## src/rtl/sync_fifo_pkg.sv

```systemverilog
// Shared types and helpers for the flagged synchronous FIFO.
// Holds read-mode constants, parameter legality checks and fill arithmetic.
package sync_fifo_pkg;

    localparam int FIFO_STD   = 0;
    localparam int FIFO_FWFT  = 1;
    localparam int MIN_AWIDTH = 1;
    localparam int MAX_AWIDTH = 30;

    function automatic bit params_legal(input int aw, input int fwft,
                                        input int afull, input int aempty);
        bit ok;
        ok = (aw >= MIN_AWIDTH) && (aw <= MAX_AWIDTH);
        ok = ok && (fwft == FIFO_STD || fwft == FIFO_FWFT);
        ok = ok && (afull >= 1) && (afull <= (1 << aw));
        ok = ok && (aempty >= 0) && (aempty <= (1 << aw) - 1);
        return ok;
    endfunction

    // Pointer difference kept to the AWIDTH+1 bit pointer range.
    function automatic logic [31:0] fifo_fill(input logic [31:0] wp,
                                              input logic [31:0] rp,
                                              input int aw);
        logic [31:0] mask;
        mask = (32'd1 << (aw + 1)) - 32'd1;
        return (wp - rp) & mask;
    endfunction

endpackage

```

## src/rtl/sync_fifo_ram.sv

```systemverilog
// Register-array storage: one synchronous write port, one async read port.
// Contents are intentionally not reset.
module sync_fifo_ram
    import sync_fifo_pkg::*;
#(
    parameter int DWIDTH = 8,
    parameter int AWIDTH = 4
) (
    input  logic              clk,
    input  logic              we,
    input  logic [AWIDTH-1:0] waddr,
    input  logic [DWIDTH-1:0] wdata,
    input  logic [AWIDTH-1:0] raddr,
    output logic [DWIDTH-1:0] rdata
);

    logic [DWIDTH-1:0] mem_q [2**AWIDTH];

    always_ff @(posedge clk) begin
        if (we) begin
            mem_q[waddr] <= wdata;
        end
    end

    assign rdata = mem_q[raddr];

endmodule

```

## src/rtl/sync_fifo_flags.sv

```systemverilog
// Synchronous FIFO with fill count, threshold flags, sticky error flags
// and a standard or first-word-fall-through read port.
module sync_fifo_flags
    import sync_fifo_pkg::*;
#(
    parameter int DWIDTH     = 8,
    parameter int AWIDTH     = 4,
    parameter int FWFT       = FIFO_STD,
    parameter int AFULL_LVL  = 2**AWIDTH - 2,
    parameter int AEMPTY_LVL = 2
) (
    input  logic              clk,
    input  logic              rst,
    input  logic              wr,
    input  logic [DWIDTH-1:0] wr_data,
    input  logic              rd,
    output logic [DWIDTH-1:0] rd_data,
    output logic              rd_valid,
    output logic              fifo_full,
    output logic              fifo_empty,
    output logic              almost_full,
    output logic              almost_empty,
    output logic [AWIDTH:0]   fill_count,
    output logic              overflow,
    output logic              underflow,
    input  logic              err_clr
);

    if (!params_legal(AWIDTH, FWFT, AFULL_LVL, AEMPTY_LVL)) begin : g_bad_params
        $error("sync_fifo_flags: illegal parameter combination");
    end

    localparam logic [AWIDTH:0] AFULL_C  = (AWIDTH+1)'(AFULL_LVL);
    localparam logic [AWIDTH:0] AEMPTY_C = (AWIDTH+1)'(AEMPTY_LVL);

    logic [AWIDTH:0]   wr_ptr_q, wr_ptr_d;
    logic [AWIDTH:0]   rd_ptr_q, rd_ptr_d;
    logic              overflow_q, overflow_d;
    logic              underflow_q, underflow_d;
    logic              wr_acc, rd_acc;
    logic [DWIDTH-1:0] ram_rdata;

    assign fifo_empty = (wr_ptr_q == rd_ptr_q);
    assign fifo_full  = (wr_ptr_q[AWIDTH] != rd_ptr_q[AWIDTH]) &&
                        (wr_ptr_q[AWIDTH-1:0] == rd_ptr_q[AWIDTH-1:0]);
    assign fill_count = (AWIDTH+1)'(fifo_fill(32'(wr_ptr_q), 32'(rd_ptr_q), AWIDTH));
    assign almost_full  = (fill_count >= AFULL_C);
    assign almost_empty = (fill_count <= AEMPTY_C);
    assign overflow     = overflow_q;
    assign underflow    = underflow_q;

    assign wr_acc = wr && !fifo_full;
    assign rd_acc = rd && !fifo_empty;

    // A set on the same edge takes priority over err_clr.
    always_comb begin
        wr_ptr_d    = wr_ptr_q + (AWIDTH+1)'(wr_acc);
        rd_ptr_d    = rd_ptr_q + (AWIDTH+1)'(rd_acc);
        overflow_d  = overflow_q && !err_clr;
        underflow_d = underflow_q && !err_clr;
        if (wr && fifo_full) overflow_d = 1'b1;
        if (rd && fifo_empty) underflow_d = 1'b1;
    end

    always_ff @(posedge clk or posedge rst) begin
        if (rst) begin
            wr_ptr_q    <= '0;
            rd_ptr_q    <= '0;
            overflow_q  <= 1'b0;
            underflow_q <= 1'b0;
        end else begin
            wr_ptr_q    <= wr_ptr_d;
            rd_ptr_q    <= rd_ptr_d;
            overflow_q  <= overflow_d;
            underflow_q <= underflow_d;
        end
    end

    sync_fifo_ram #(
        .DWIDTH(DWIDTH),
        .AWIDTH(AWIDTH)
    ) u_ram (
        .clk  (clk),
        .we   (wr_acc),
        .waddr(wr_ptr_q[AWIDTH-1:0]),
        .wdata(wr_data),
        .raddr(rd_ptr_q[AWIDTH-1:0]),
        .rdata(ram_rdata)
    );

    if (FWFT == FIFO_FWFT) begin : g_fwft
        assign rd_data  = ram_rdata;
        assign rd_valid = !fifo_empty;
    end else begin : g_std
        logic [DWIDTH-1:0] rd_data_q, rd_data_d;
        logic              rd_valid_q, rd_valid_d;

        always_comb begin
            rd_data_d  = rd_acc ? ram_rdata : rd_data_q;
            rd_valid_d = rd_acc;
        end

        always_ff @(posedge clk or posedge rst) begin
            if (rst) begin
                rd_data_q  <= '0;
                rd_valid_q <= 1'b0;
            end else begin
                rd_data_q  <= rd_data_d;
                rd_valid_q <= rd_valid_d;
            end
        end

        assign rd_data  = rd_data_q;
        assign rd_valid = rd_valid_q;
    end

endmodule

```

## config.mk

```make
export PLATFORM = ihp-sg13g2
export DESIGN_NAME = sync_fifo_flags
export DESIGN_NICKNAME = d
export VERILOG_FILES = /design/src/rtl/sync_fifo_pkg.sv /design/src/rtl/sync_fifo_ram.sv /design/src/rtl/sync_fifo_flags.sv
export SDC_FILE = /design/constraint.sdc
export NUM_CORES = 1
export LEC_CHECK = 0
export ABC_AREA = 1
export BUFFER_PORTS_ARGS = -buffer_cell sg13g2_buf_1
export CORE_MARGIN = 17
export CORE_UTILIZATION = 34
export DETAILED_ROUTE_END_ITERATION = 10
export GPL_ROUTABILITY_DRIVEN = 0
export PLACE_DENSITY = 0.47
export SYNTH_ARGS = -nofsm -noshare
export SYNTH_HDL_FRONTEND = slang
export SYNTH_SLANG_ARGS = --single-unit
```

## constraint.sdc

```tcl
create_clock -name clk -period 1.7 [get_ports clk]
set_input_delay 0.17 -clock clk [delete_from_list [all_inputs] [get_ports clk]]
set_output_delay 0.17 -clock clk [all_outputs]
set_load 0.1 [all_outputs]
```

==> results of run 1 <==
flip-flops by register name, indices dropped and copies added (netlist names):
name         cells
u_ram.mem_q    128
overflow         1
rd_valid         1
underflow        1
rd_ptr_q         5
wr_ptr_q         5
rd_data          8
layer usage:
metal	vias to the layer above	wire length [µm]	global-route usage, %
Metal5	-	0	0
Metal4	0	575	0
Metal2	2672	13470	15.40
Metal3	53	13620	12.31
Metal1	3303	-	-
kinds of logic (layout without fill, tap and decap cells):
kind of cell    count (synthesis)  count (layout)
simple gates                  301             301
buf+inv                       137             296
flops                         149             149
xor+xnor                       15              15
other cells                     1             128
compound gates                232             232
how the worst min path moves through the flow:
stage,cells past startpoint,to,startpoint
after global routing,3,u_ram.mem_q[14][7],wr_data[7]
after floorplan,2,u_ram.mem_q[9][6],u_ram.mem_q[9][6]
after CTS,3,u_ram.mem_q[14][7],wr_data[7]
after global placement,2,u_ram.mem_q[4][2],u_ram.mem_q[4][2]
final,3,u_ram.mem_q[1][6],wr_data[6]
after detailed placement,2,u_ram.mem_q[9][6],u_ram.mem_q[9][6]
worst max-delay path, stage by stage (launching register included):
cell      delay (ns)
dfrbpq_2        0.21
inv_8           0.03
nor2_2          0.07
inv_2           0.05
a21oi_2         0.10
buf_1           0.10
xor2_1          0.11
inv_2           0.06
nor4_2          0.18
buf_8           0.15
layout make-up:
class                   instances  area (µm²)  share of cell area, %
clock inverters                11       59.88                 0.3586
repair buffers                164        1579                  9.454
clock buffers                  49        1504                  9.009
inverters                      72       420.9                  2.521
flip-flops and latches        149        7307                  43.76
multi-input cells             548        4897                  29.33
tie cells                     128       929.0                  5.564
power by group through the flow:
stage	registers, mW	clock network, mW	logic (mW)
final	7.41	4.07	6.41
after global routing	7.54	4.29	7.06
after CTS	7.44	4.11	6.30
after detailed placement	7.46	0	6.20
after global placement	7.45	0	6.18
after floorplan	7.59	0	4.19
repair_timing:
item	in CTS	in global routing
setup endpoints to repair	2	74
hold buffers	3	0
pin swaps	5	9
gates resized for setup	10	11
hold endpoints to repair	3	0
setup buffers	3	25
cells in the final DEF, fill, tap and decap left out, drive strengths merged:
cell / instances
a21o: 4
a21oi: 49
and2: 1
buf: 210
dfrbpq: 149
dlygate4sd3: 3
inv: 83
nand2: 150
nand2b: 45
nand3: 86
nand4: 1
nor2: 11
nor2b: 1
nor3: 5
nor4: 1
o21ai: 179
tiehi: 128
xnor2: 13
xor2: 2
through the flow:
step	area [µm²]	power (mW)	setup WS (ns)	utilization [%]	std cells
finish	16700	17.89	0.08577	42.74	1121
global route	16700	18.89	-0.05964	42.74	1121
CTS	16430	17.85	0.006113	42.08	1096
detailed placement	14760	13.66	0.07011	37.80	1030
global placement	14760	13.63	0.1250	37.80	1030
floorplan	14470	11.77	-0.4720	-	962
==> summary.txt, run 1 <==
Timing
  • Hold violation total from the final report: 0
  • Final setup TNS: 0 ns
  • Final Hold Slack: 0.02006 ns
  • Max-fanout violation count: 1
  • Fin. max-slew vios: 0
  • Setup repair after global routing missed its margin: true
  • Worst Tran Pin Value: between 0.4 and 0.5 ns
  • Clock Skew: 0.005387 ns
  • Setup-failing EPs final: 0
  • Final worst-path cycle share: a little over nine tenths
  • Tmin final: 1.614 ns
  • Max_slew headroom: 82.66%
  • Fmax: 619.5 MHz

Power
  • Int Power: 12.01 mW
  • Power Density: 1071 nW/µm²
  • Fraction of power spent switching nets: between 30% and 40%
  • Clock network power share: 22.7%
  • Net Switching: 5.880 mW
  • Combinational Power Share: between 30% and 40%
  • Leakage power: around 1500 nW
  • Max IR drop VDD: 36.29 mV
  • Sequential Power Share: 41.4%

Route
  • # DRC: 0
  • WL per Instance: 24.68 µm
  • Vias: about 6000
  • 1st-pass router iterations: 4
  • Routed Antenna Nets: 0
  • Final WL: 27.66 mm
  • Via density: ~5.4
  • Initial DRC count: 205

Floorplanning
  • Die width: ~230 µm
  • Tap cells: 0
  • Die H: 233.3 µm
  • Area of the core: 39060 µm²
  • Die ar.: 54420 µm²
  • IO Count: 33
  • Initial core utilization: 34.57%
  • FP Rows: 52

Clock tree
  • CTS tree: done
  • Clock-pin slew on the worst setup and hold paths: around 0.030 ns
  • CTS max path bufs: 3
  • CTS Root Cell: buf_8
  • Total CTS buffers: 49
  • H-tree depth: 5
  • Clock sink total: 149
  • Skew-Pair Late Insertion Delay: about 0.37 ns

Run
  • Max Cap Violations: 0

GRT
  • Largest net degree at the start of global routing: 17
  • Gr ovfl total: 0
  • First-pass GRT wire length: around 42 mm
  • Vias in the first global route: 6229
  • GRT Overall Usage: about 6.9%
  • Initial antenna violation count: 0

Worst hold path
  • Tightest Hold Check Type: in2reg

Status
  • Outcome: finished, violations left
  • Violated checks: max-fanout violations

Setup path
  • Depth of the most critical reg-to-reg path: 11
  • Crit path DAT: between 1 and 1.5 ns
  • Setup crit end kind: output port
  • Crit path from: rd_ptr_q[0]
  • Reg2reg end: u_ram.mem_q[15][7]
  • Crit path max fanout: 5
  • Setup Crit Path Kind: reg2out
  • Critical path required time: 1.53 ns
  • Start of the worst register-to-register path: wr_ptr_q[1]
  • Crit path launch type: flip-flop
  • Flop-to-flop setup slack: 0.14 ns
  • Worst Setup EP: almost_empty

Synth
  • Mapped Area: 13500 µm²
  • Cell variety after synth: 27
  • Count leader, synth: o21ai_1
  • XOR/XNOR share of the synthesized area: 1.612%
  • Share of the synthesized area in the top cell type: 54.06%
  • FF+latch count, synth: between 100 and 150
  • Post-synthesis sequential area ratio: between 50% and 60%
  • Gate Count Post-Synth: 835
  • Compound-cell area share of the yosys netlist: between 15 and 20%
  • Simple-gate share of the synthesized area: 18.73%
  • Post-synthesis mux area share: 0%
  • Synth Area per Inst: approximately 16 µm²
  • Top post-synthesis cells by area: dfrbpq_1 (54%), o21ai_1 (12%), nand2_1 (7.3%)
  • Synthesis Warnings: 1
  • Post-synth top cells: o21ai_1 (179), dfrbpq_1 (149), nand2_1 (135)
  • Largest family of logic cells by synthesized area: simple AND/OR/NAND/NOR gates
  • Yosys top cell by area: dfrbpq_1
  • Ys flop type: dfrbpq_1

Placement
  • Buffers on Ports: 32
  • Post-detail-place hpwl: between 20 and 25 mm

Final layout
  • Antenna Diode Count: 0
  • Share of layout cells above drive strength 1: 11.86%
  • Layout overhead on the synthesized area: 23.65%
  • Fin nets: ~1100
  • Fill cells: 2459
Note: power is estimated with default switching activity, not from simulation.
==> run 2, diff against run 1 <==
==> constraint.sdc (replaced) <==
create_clock -name clk -period 1.7 [get_ports clk]
set_input_delay 0.085 -clock clk [delete_from_list [all_inputs] [get_ports clk]]
set_output_delay 0.085 -clock clk [all_outputs]
set_load 0.1 [all_outputs]
==> run 2 against run 1 <==
The run still ends with max-fanout violations unresolved. Design area decreased by 0.83%. First-iteration DRC count up 25%. Clock skew about the same. Clock power is essentially flat. Critical path type is now reg2reg.
==> summary.txt, run 2 (synthesized netlist as in run 1, its figures left out) <==
Status
  • Outcome: finished, violations left (unchanged)
  • Violated checks: max-fanout violations (unchanged)

Clock tree
  • CTS tree: done (unchanged)
  • Clock sink total: 149 (unchanged)
  • Total CTS buffers: 49 (unchanged)
  • CTS Root Cell: buf_8 (unchanged)
  • Skew-Pair Late Insertion Delay: 0.37 ns (about the same)
  • CTS max path bufs: 3 (unchanged)
  • H-tree depth: 5 (unchanged)
  • Clock-pin slew on the worst setup and hold paths: 0.03 ns (about the same)

Timing
  • Hold violation total from the final report: 0 (unchanged)
  • Worst Tran Pin Value: 0.4534 ns (was 0.4348 ns)
  • Fin. max-slew vios: 0 (unchanged)
  • Clock Skew: 0.005390 ns (was 0.005387 ns)
  • Max-fanout violation count: 1 (unchanged)
  • Tmin final: 1.590 ns (was 1.614 ns)
  • Final worst-path cycle share: 93.53% (was 94.95%)
  • Fmax: 628.9 MHz (was 619.5 MHz)
  • Setup-failing EPs final: 0 (unchanged)
  • Max_slew headroom: 81.92% (was 82.66%)

Final layout
  • Non-filler instance count after layout: 1108 (was 1121)
  • Fin nets: 1112 (was 1125)
  • Share of layout cells above drive strength 1: 10.83% (was 11.86%)
  • Layout overhead on the synthesized area: 22.63% (was 23.65%)
  • Register area: 7305 µm² (was 7307 µm²)
  • Fin area: 16560 µm² (was 16700 µm²)
  • Fill cells: 2473 (was 2459)
  • Area of the multi-input gates: 4901 µm² (was 4897 µm²)
  • Biggest register: u_ram.mem_q (unchanged)
  • Flip-flop count of the largest register after layout: 128 (unchanged)
  • Antenna Diode Count: 0 (unchanged)
  • Most frequent cells in the layout: o21ai_1 (179), dfrbpq_1 (146), nand2_1 (134) (was o21ai_1 (179), dfrbpq_1 (145), nand2_1 (134))
  • Commonest non-fill, non-tap cell in the layout: o21ai_1 (unchanged)

Power
  • Power Density: 1073 nW/µm² (was 1071 nW/µm²)
  • Max IR drop VDD: 20.68 mV (was 36.29 mV)
  • Leakage power: 1488 nW (was 1485 nW)

Route
  • Via density: 5.402 (was 5.377)
  • WL per Instance: 25.02 µm (was 24.68 µm)
  • Routed Antenna Nets: 0 (unchanged)
  • Metal4 wire len: 203 µm (was 575 µm)
  • Vias: 5985 (was 6028)
  • Metal3 Wirelength: 13.36 mm (was 13.62 mm)
  • DRT Metal2 WL: 14.13 mm (was 13.47 mm)
  • Final WL: 27.72 mm (was 27.66 mm)
  • 1st-pass router iterations: 4 (unchanged)
  • Initial DRC count: 257 (was 205)
  • # DRC: 0 (unchanged)

Setup path
  • Critical path required time: 1.93 ns (was 1.53 ns)
  • Crit path launch type: flip-flop (unchanged)
  • Crit path max fanout: 8 (was 5)
  • Setup Crit Path Kind: reg2reg (was reg2out)
  • Worst Setup EP: rd_data[7] (was almost_empty)
  • Start of the worst register-to-register path: rd_ptr_q[2] (was wr_ptr_q[1])
  • Crit-path cells: buf_1 -> buf_1 -> buf_1 -> a21oi_1 -> o21ai_1 -> nand3_1 -> nand3_1 -> nand3_1 -> o21ai_1 (was inv_8 -> nor2_2 -> inv_2 -> a21oi_2 -> buf_1 -> xor2_1 -> inv_2 -> nor4_2 -> buf_8)
  • Flop-to-flop setup slack: 0.11 ns (was 0.14 ns)
  • Reg2reg end: rd_data[7] (was u_ram.mem_q[15][7])
  • Crit path from: rd_ptr_q[2] (was rd_ptr_q[0])
  • Crit path DAT: 1.82 ns (was 1.44 ns)
  • Crit-path slowest cell: dfrbpq_1 (was dfrbpq_2)
  • Depth of the most critical reg-to-reg path: 9 (was 11)
  • Crit path largest cell delay: 0.24 ns (was 0.21 ns)
  • Setup crit end kind: flip-flop (was output port)

Floorplanning
  • Tap cells: 0 (unchanged)
  • IO Count: 33 (unchanged)
  • FP Rows: 52 (unchanged)
  • Die H: 233.3 µm (unchanged)
  • Area of the core: 39060 µm² (unchanged)
  • Die width: 233.3 µm (unchanged)
  • Initial core utilization: 34.57% (unchanged)
  • Die ar.: 54420 µm² (unchanged)

GRT
  • Vias in the first global route: 6361 (was 6229)
  • Initial antenna violation count: 0 (unchanged)
  • Gr ovfl total: 0 (unchanged)
  • Largest net degree at the start of global routing: 17 (unchanged)
  • GRT Overall Usage: 6.906% (was 6.859%)
  • First-pass GRT wire length: 42.44 mm (was 42.16 mm)

Worst hold path
  • Tightest Hold Check Type: in2reg (unchanged)

Placement
  • Dpl cells: 1032 (was 1030)
  • Post-detail-place hpwl: 20.84 mm (was 20.93 mm)
  • Buffers on Ports: 32 (unchanged)
  • Cell Area, Placed: 14700 µm² (was 14760 µm²)

Run
  • Max Cap Violations: 0 (unchanged)
[run 2: cell types whose count changed in the layout (fill, tap and decap cells not counted), moves of 2 or more]
cell	before	now
buf_4	14	7
buf_2	17	12
dlygate4sd3_1	3	8
buf_1	116	112
buf_8	47	45
[run 2: critical path: cells and delay by family (launching register included)]
family	cells	cell delay (ns)
AOI/OAI and AO/OA	3	0.22
DFF	1	0.24
buffers and inverters	3	0.62
and+or+nand+nor	3	0.38
[run 2: stage by stage]
stage               setup TNS, ns  power, mW  setup slack (ns)  utilization (%)  hold slack (ns)
finish                          0      17.77            0.1100            42.39          0.01984
global route            -0.006585      18.75         -0.006585            42.39          0.03461
CTS                             0      17.75          0.001605            42.07         0.006134
detailed placement      -0.005508      13.59         -0.005508            37.64           0.2786
global placement                0      13.57           0.05369            37.64           0.2766
floorplan                 -0.5531      11.77           -0.3870                -           0.1950
[run 2: power by group]
group	total (mW)	switching [mW]	internal [mW]
logic	6.33	4.10	2.23
registers	7.38	0.513	6.87
clock network	4.07	1.26	2.81
[run 2: repair_timing]
action | CTS | global route
endpoints found under the setup margin | 3 | 58
setup buffers | 2 | 6
hold endpoints to repair | 6 | 0
hold buffers | 8 | 0
pin swaps | 3 | 4
cloned | 0 | 0
gates resized for setup | 7 | 15
[run 2: metal layers]
metal / up-vias / global-route usage (%) / part of all wire (%)
Metal1: 3276 / - / -
Metal2: 2662 / 15.47 / 51
Metal3: 45 / 12.43 / 48
Metal4: 2 / 0 / 0.73
Metal5: - / 0 / 0.087
[run 2: cell type report]
type                    instances  share of cell area (%)
flip-flops and latches        149                   44.12
clock buffers                  49                   9.084
multi-input cells             548                   29.60
clock inverters                11                  0.3616
inverters                      72                   2.553
repair buffers                151                   8.678
tie cells                     128                   5.610
[run 2: how the worst min path moves through the flow]
| stage | startpoint | endpoint | slack [ns] | depth (start not counted) |
|---|---|---|---|---|
| after detailed placement | u_ram.mem_q[2][5] | u_ram.mem_q[2][5] | 0.28 | 2 |
| after global placement | u_ram.mem_q[2][5] | u_ram.mem_q[2][5] | 0.28 | 2 |
| after global routing | rd | rd_ptr_q[1] | 0.03 | 4 |
| final | wr_data[4] | u_ram.mem_q[7][4] | 0.02 | 3 |
| after CTS | rd | rd_ptr_q[1] | 0.006 | 4 |
| after floorplan | wr | overflow | 0.20 | 2 |
==> run 3, diff against run 2 <==
Settings changed: REMOVE_ABC_BUFFERS set to 1.
==> run 3 against run 2 <==
The flow still finishes with violations (max-fanout violations). Design area is 0.55% higher. Critical path depth is 2 higher. Critical path type is now reg2out. Via count is 1.6% higher. Clock skew hardly changed. Sequential cell count stayed put.
==> summary.txt, run 3 (synthesized netlist as in run 1, its figures left out) <==
Floorplanning
  • IO Count: 33 (unchanged)
  • Die width: 233.3 µm (unchanged)
  • Area of the core: 39060 µm² (unchanged)
  • Tap cells: 0 (unchanged)
  • Initial core utilization: 34.57% (unchanged)
  • Die H: 233.3 µm (unchanged)
  • FP Rows: 52 (unchanged)
  • Die ar.: 54420 µm² (unchanged)

Timing
  • Final Hold Slack: 0.02520 ns (was 0.01984 ns)
  • Tmin final: 1.581 ns (was 1.590 ns)
  • Setup repair after global routing missed its margin: true
  • Max_slew headroom: 83.01% (was 81.92%)
  • Worst Tran Pin Value: 0.4261 ns (was 0.4534 ns)
  • Clock Skew: 0.005233 ns (was 0.005390 ns)
  • Fmax: 632.5 MHz (was 628.9 MHz)
  • Final worst-path cycle share: 93.00% (was 93.53%)
  • Fin. max-slew vios: 0 (unchanged)
  • Setup-failing EPs final: 0 (unchanged)
  • Hold violation total from the final report: 0 (unchanged)
  • Max-fanout violation count: 1 (unchanged)
  • Final worst slack: 0.1191 ns (was 0.1100 ns)

Power
  • Fraction of power spent switching nets: 33.34% (was 33.01%)
  • Power Density: 1082 nW/µm² (was 1073 nW/µm²)
  • Max IR drop VDD: 36.20 mV (was 20.68 mV)
  • Sequential Power Share: 41.1% (was 41.5%)
  • Int Power: 12.01 mW (was 11.90 mW)
  • Clock network power share: 22.6% (was 22.9%)
  • Combinational Power Share: 36.3% (was 35.6%)
  • Tot Pwr: 18.02 mW (was 17.77 mW)
  • Net Switching: 6.007 mW (was 5.867 mW)
  • Leakage power: 1485 nW (was 1488 nW)

Setup path
  • Setup crit end kind: output port (was flip-flop)
  • Crit path max fanout: 4 (was 8)
  • Critical path required time: 1.62 ns (was 1.93 ns)
  • Crit path largest cell delay: 0.21 ns (was 0.24 ns)
  • Crit-path cells: inv_8 -> nor2_2 -> inv_2 -> a21oi_2 -> buf_2 -> a21oi_2 -> nor2_2 -> xnor2_1 -> buf_1 -> nor4_2 -> buf_8 (was buf_1 -> buf_1 -> buf_1 -> a21oi_1 -> o21ai_1 -> nand3_1 -> nand3_1 -> nand3_1 -> o21ai_1)
  • Start of the worst register-to-register path: rd_ptr_q[0] (was rd_ptr_q[2])
  • Setup Crit Path Kind: reg2out (was reg2reg)
  • Flop-to-flop setup slack: 0.13 ns (was 0.11 ns)
  • Crit-path slowest cell: dfrbpq_2 (was dfrbpq_1)
  • Crit path from: rd_ptr_q[0] (was rd_ptr_q[2])
  • Crit path DAT: 1.50 ns (was 1.82 ns)
  • Crit path launch type: flip-flop (unchanged)

Clock tree
  • Clock sink total: 149 (unchanged)
  • Total CTS buffers: 49 (unchanged)
  • CTS Root Cell: buf_8 (unchanged)
  • CTS max path bufs: 3 (unchanged)
  • Clock-pin slew on the worst setup and hold paths: 0.03 ns (about the same)
  • Skew-Pair Late Insertion Delay: 0.37 ns (about the same)
  • H-tree depth: 5 (unchanged)
  • CTS tree: done (unchanged)

Route
  • WL per Instance: 25.05 µm (was 25.02 µm)
  • Vias: 6082 (was 5985)
  • Metal3 Wirelength: 12.81 mm (was 13.36 mm)
  • Metal4 wire len: 835 µm (was 203 µm)
  • Via density: 5.411 (was 5.402)
  • Final WL: 28.15 mm (was 27.72 mm)
  • 1st-pass router iterations: 4 (unchanged)
  • # DRC: 0 (unchanged)
  • Routed Antenna Nets: 0 (unchanged)
  • DRT Metal2 WL: 14.51 mm (was 14.13 mm)
  • Initial DRC count: 236 (was 257)

GRT
  • Vias in the first global route: 6266 (was 6361)
  • Largest net degree at the start of global routing: 17 (unchanged)
  • GRT Overall Usage: 7.033% (was 6.906%)
  • First-pass GRT wire length: 43.08 mm (was 42.44 mm)
  • Gr ovfl total: 0 (unchanged)
  • Initial antenna violation count: 0 (unchanged)

Final layout
  • Biggest register: u_ram.mem_q (unchanged)
  • Share of layout cells above drive strength 1: 11.12% (was 10.83%)
  • Fill cells: 2457 (was 2473)
  • Commonest non-fill, non-tap cell in the layout: o21ai_1 (unchanged)
  • Util after Layout: 42.62% (was 42.39%)
  • Non-filler instance count after layout: 1124 (was 1108)
  • Most frequent cells in the layout: o21ai_1 (179), dfrbpq_1 (143), nand2_1 (134) (was o21ai_1 (179), dfrbpq_1 (146), nand2_1 (134))
  • Fin nets: 1128 (was 1112)
  • Flip-flop count of the largest register after layout: 128 (unchanged)
  • Layout overhead on the synthesized area: 23.30% (was 22.63%)
  • Antenna Diode Count: 0 (unchanged)

Run
  • Max Cap Violations: 0 (unchanged)

Placement
  • Buffers on Ports: 32 (unchanged)
  • Dpl cells: 1044 (was 1032)
  • DP Worst Slack: -0.01707 ns (was -0.005508 ns)
  • Post-detail-place hpwl: 20.98 mm (was 20.84 mm)

Worst hold path
  • Tightest Hold Check Type: in2reg (unchanged)
  • Worst min-delay path startpoint: wr_data[4] (unchanged)

Status
  • Outcome: finished, violations left (unchanged)
  • Violated checks: max-fanout violations (unchanged)
[run 3: changes by cell type in the layout (fill, tap and decap cells not counted)]
cell	before	now
dfrbpq_2	3	6
inv_1	74	77
a21oi_2	1	2
buf_1	112	125
dlygate4sd3_1	8	6
nor3_2	3	2
dfrbpq_1	146	143
buf_2	12	19
inv_4	1	0
inv_2	7	5
a21oi_1	48	47
buf_4	7	5
nor3_1	2	3
[run 3: worst max-delay path: cells and delay by family (launching register included)]
family | cells | cell delay (ns)
compound gates | 2 | 0.11
xor+xnor | 1 | 0.09
buf+inv | 5 | 0.42
flops | 1 | 0.21
simple gates | 3 | 0.28
[run 3: metrics by stage]
| step | setup TNS, ns | area [µm²] |
|---|---|---|
| after global placement | -0.07943 | 14830 |
| final | 0 | 16650 |
| after global routing | -0.03792 | 16650 |
| after floorplan | -75.72 | 13510 |
| after CTS | 0 | 16560 |
| after detailed placement | -0.01707 | 14830 |
[run 3: layer usage]
metal / global-route usage [%] / vias to the layer above / part of all wire, %
Metal5: 0 / - / 0
Metal1: - / 3313 / -
Metal3: 11.99 / 63 / 45
Metal2: 16.54 / 2706 / 52
Metal4: 0.06401 / 0 / 3.0
[run 3: final cells by class]
cell class,instances,area (µm²),share of cell area [%]
clock buffer,49,1504,9.034
clock inverter,11,59.88,0.3596
inverter,72,413.7,2.485
multi-input combinational,548,4899,29.42
sequential,149,7310,43.91
tie,128,929.0,5.580
timing repair buffer,167,1533,9.209
[run 3: worst paths after layout]
check                                     to  cells after the start
min in group asynchronous        rd_ptr_q[0]                      2
max in group asynchronous        wr_ptr_q[3]                      3
hold / removal             u_ram.mem_q[3][4]                      3
setup reg to reg                  rd_data[0]                     10
setup / recovery                almost_empty                     11
hold reg to reg            u_ram.mem_q[3][0]                      2
[run 3: what timing repair did]
action	4_1_cts	5_1_grt
setup endpoints to repair	5	10
pin swaps	4	7
gates cloned	0	0
resized for setup	5	12
endpoints found under the hold margin	6	0
hold buffers	6	0
setup buffers	7	7
[run 3: power by group through the flow]
stage                     combinational (mW)  sequential (mW)  clock [mW]
after global placement                  6.33             7.43           0
after CTS                               6.52             7.40        4.13
final                                   6.54             7.40        4.08
after global routing                    7.22             7.52        4.30
after detailed placement                6.32             7.43           0
after floorplan                         3.43             7.83           0
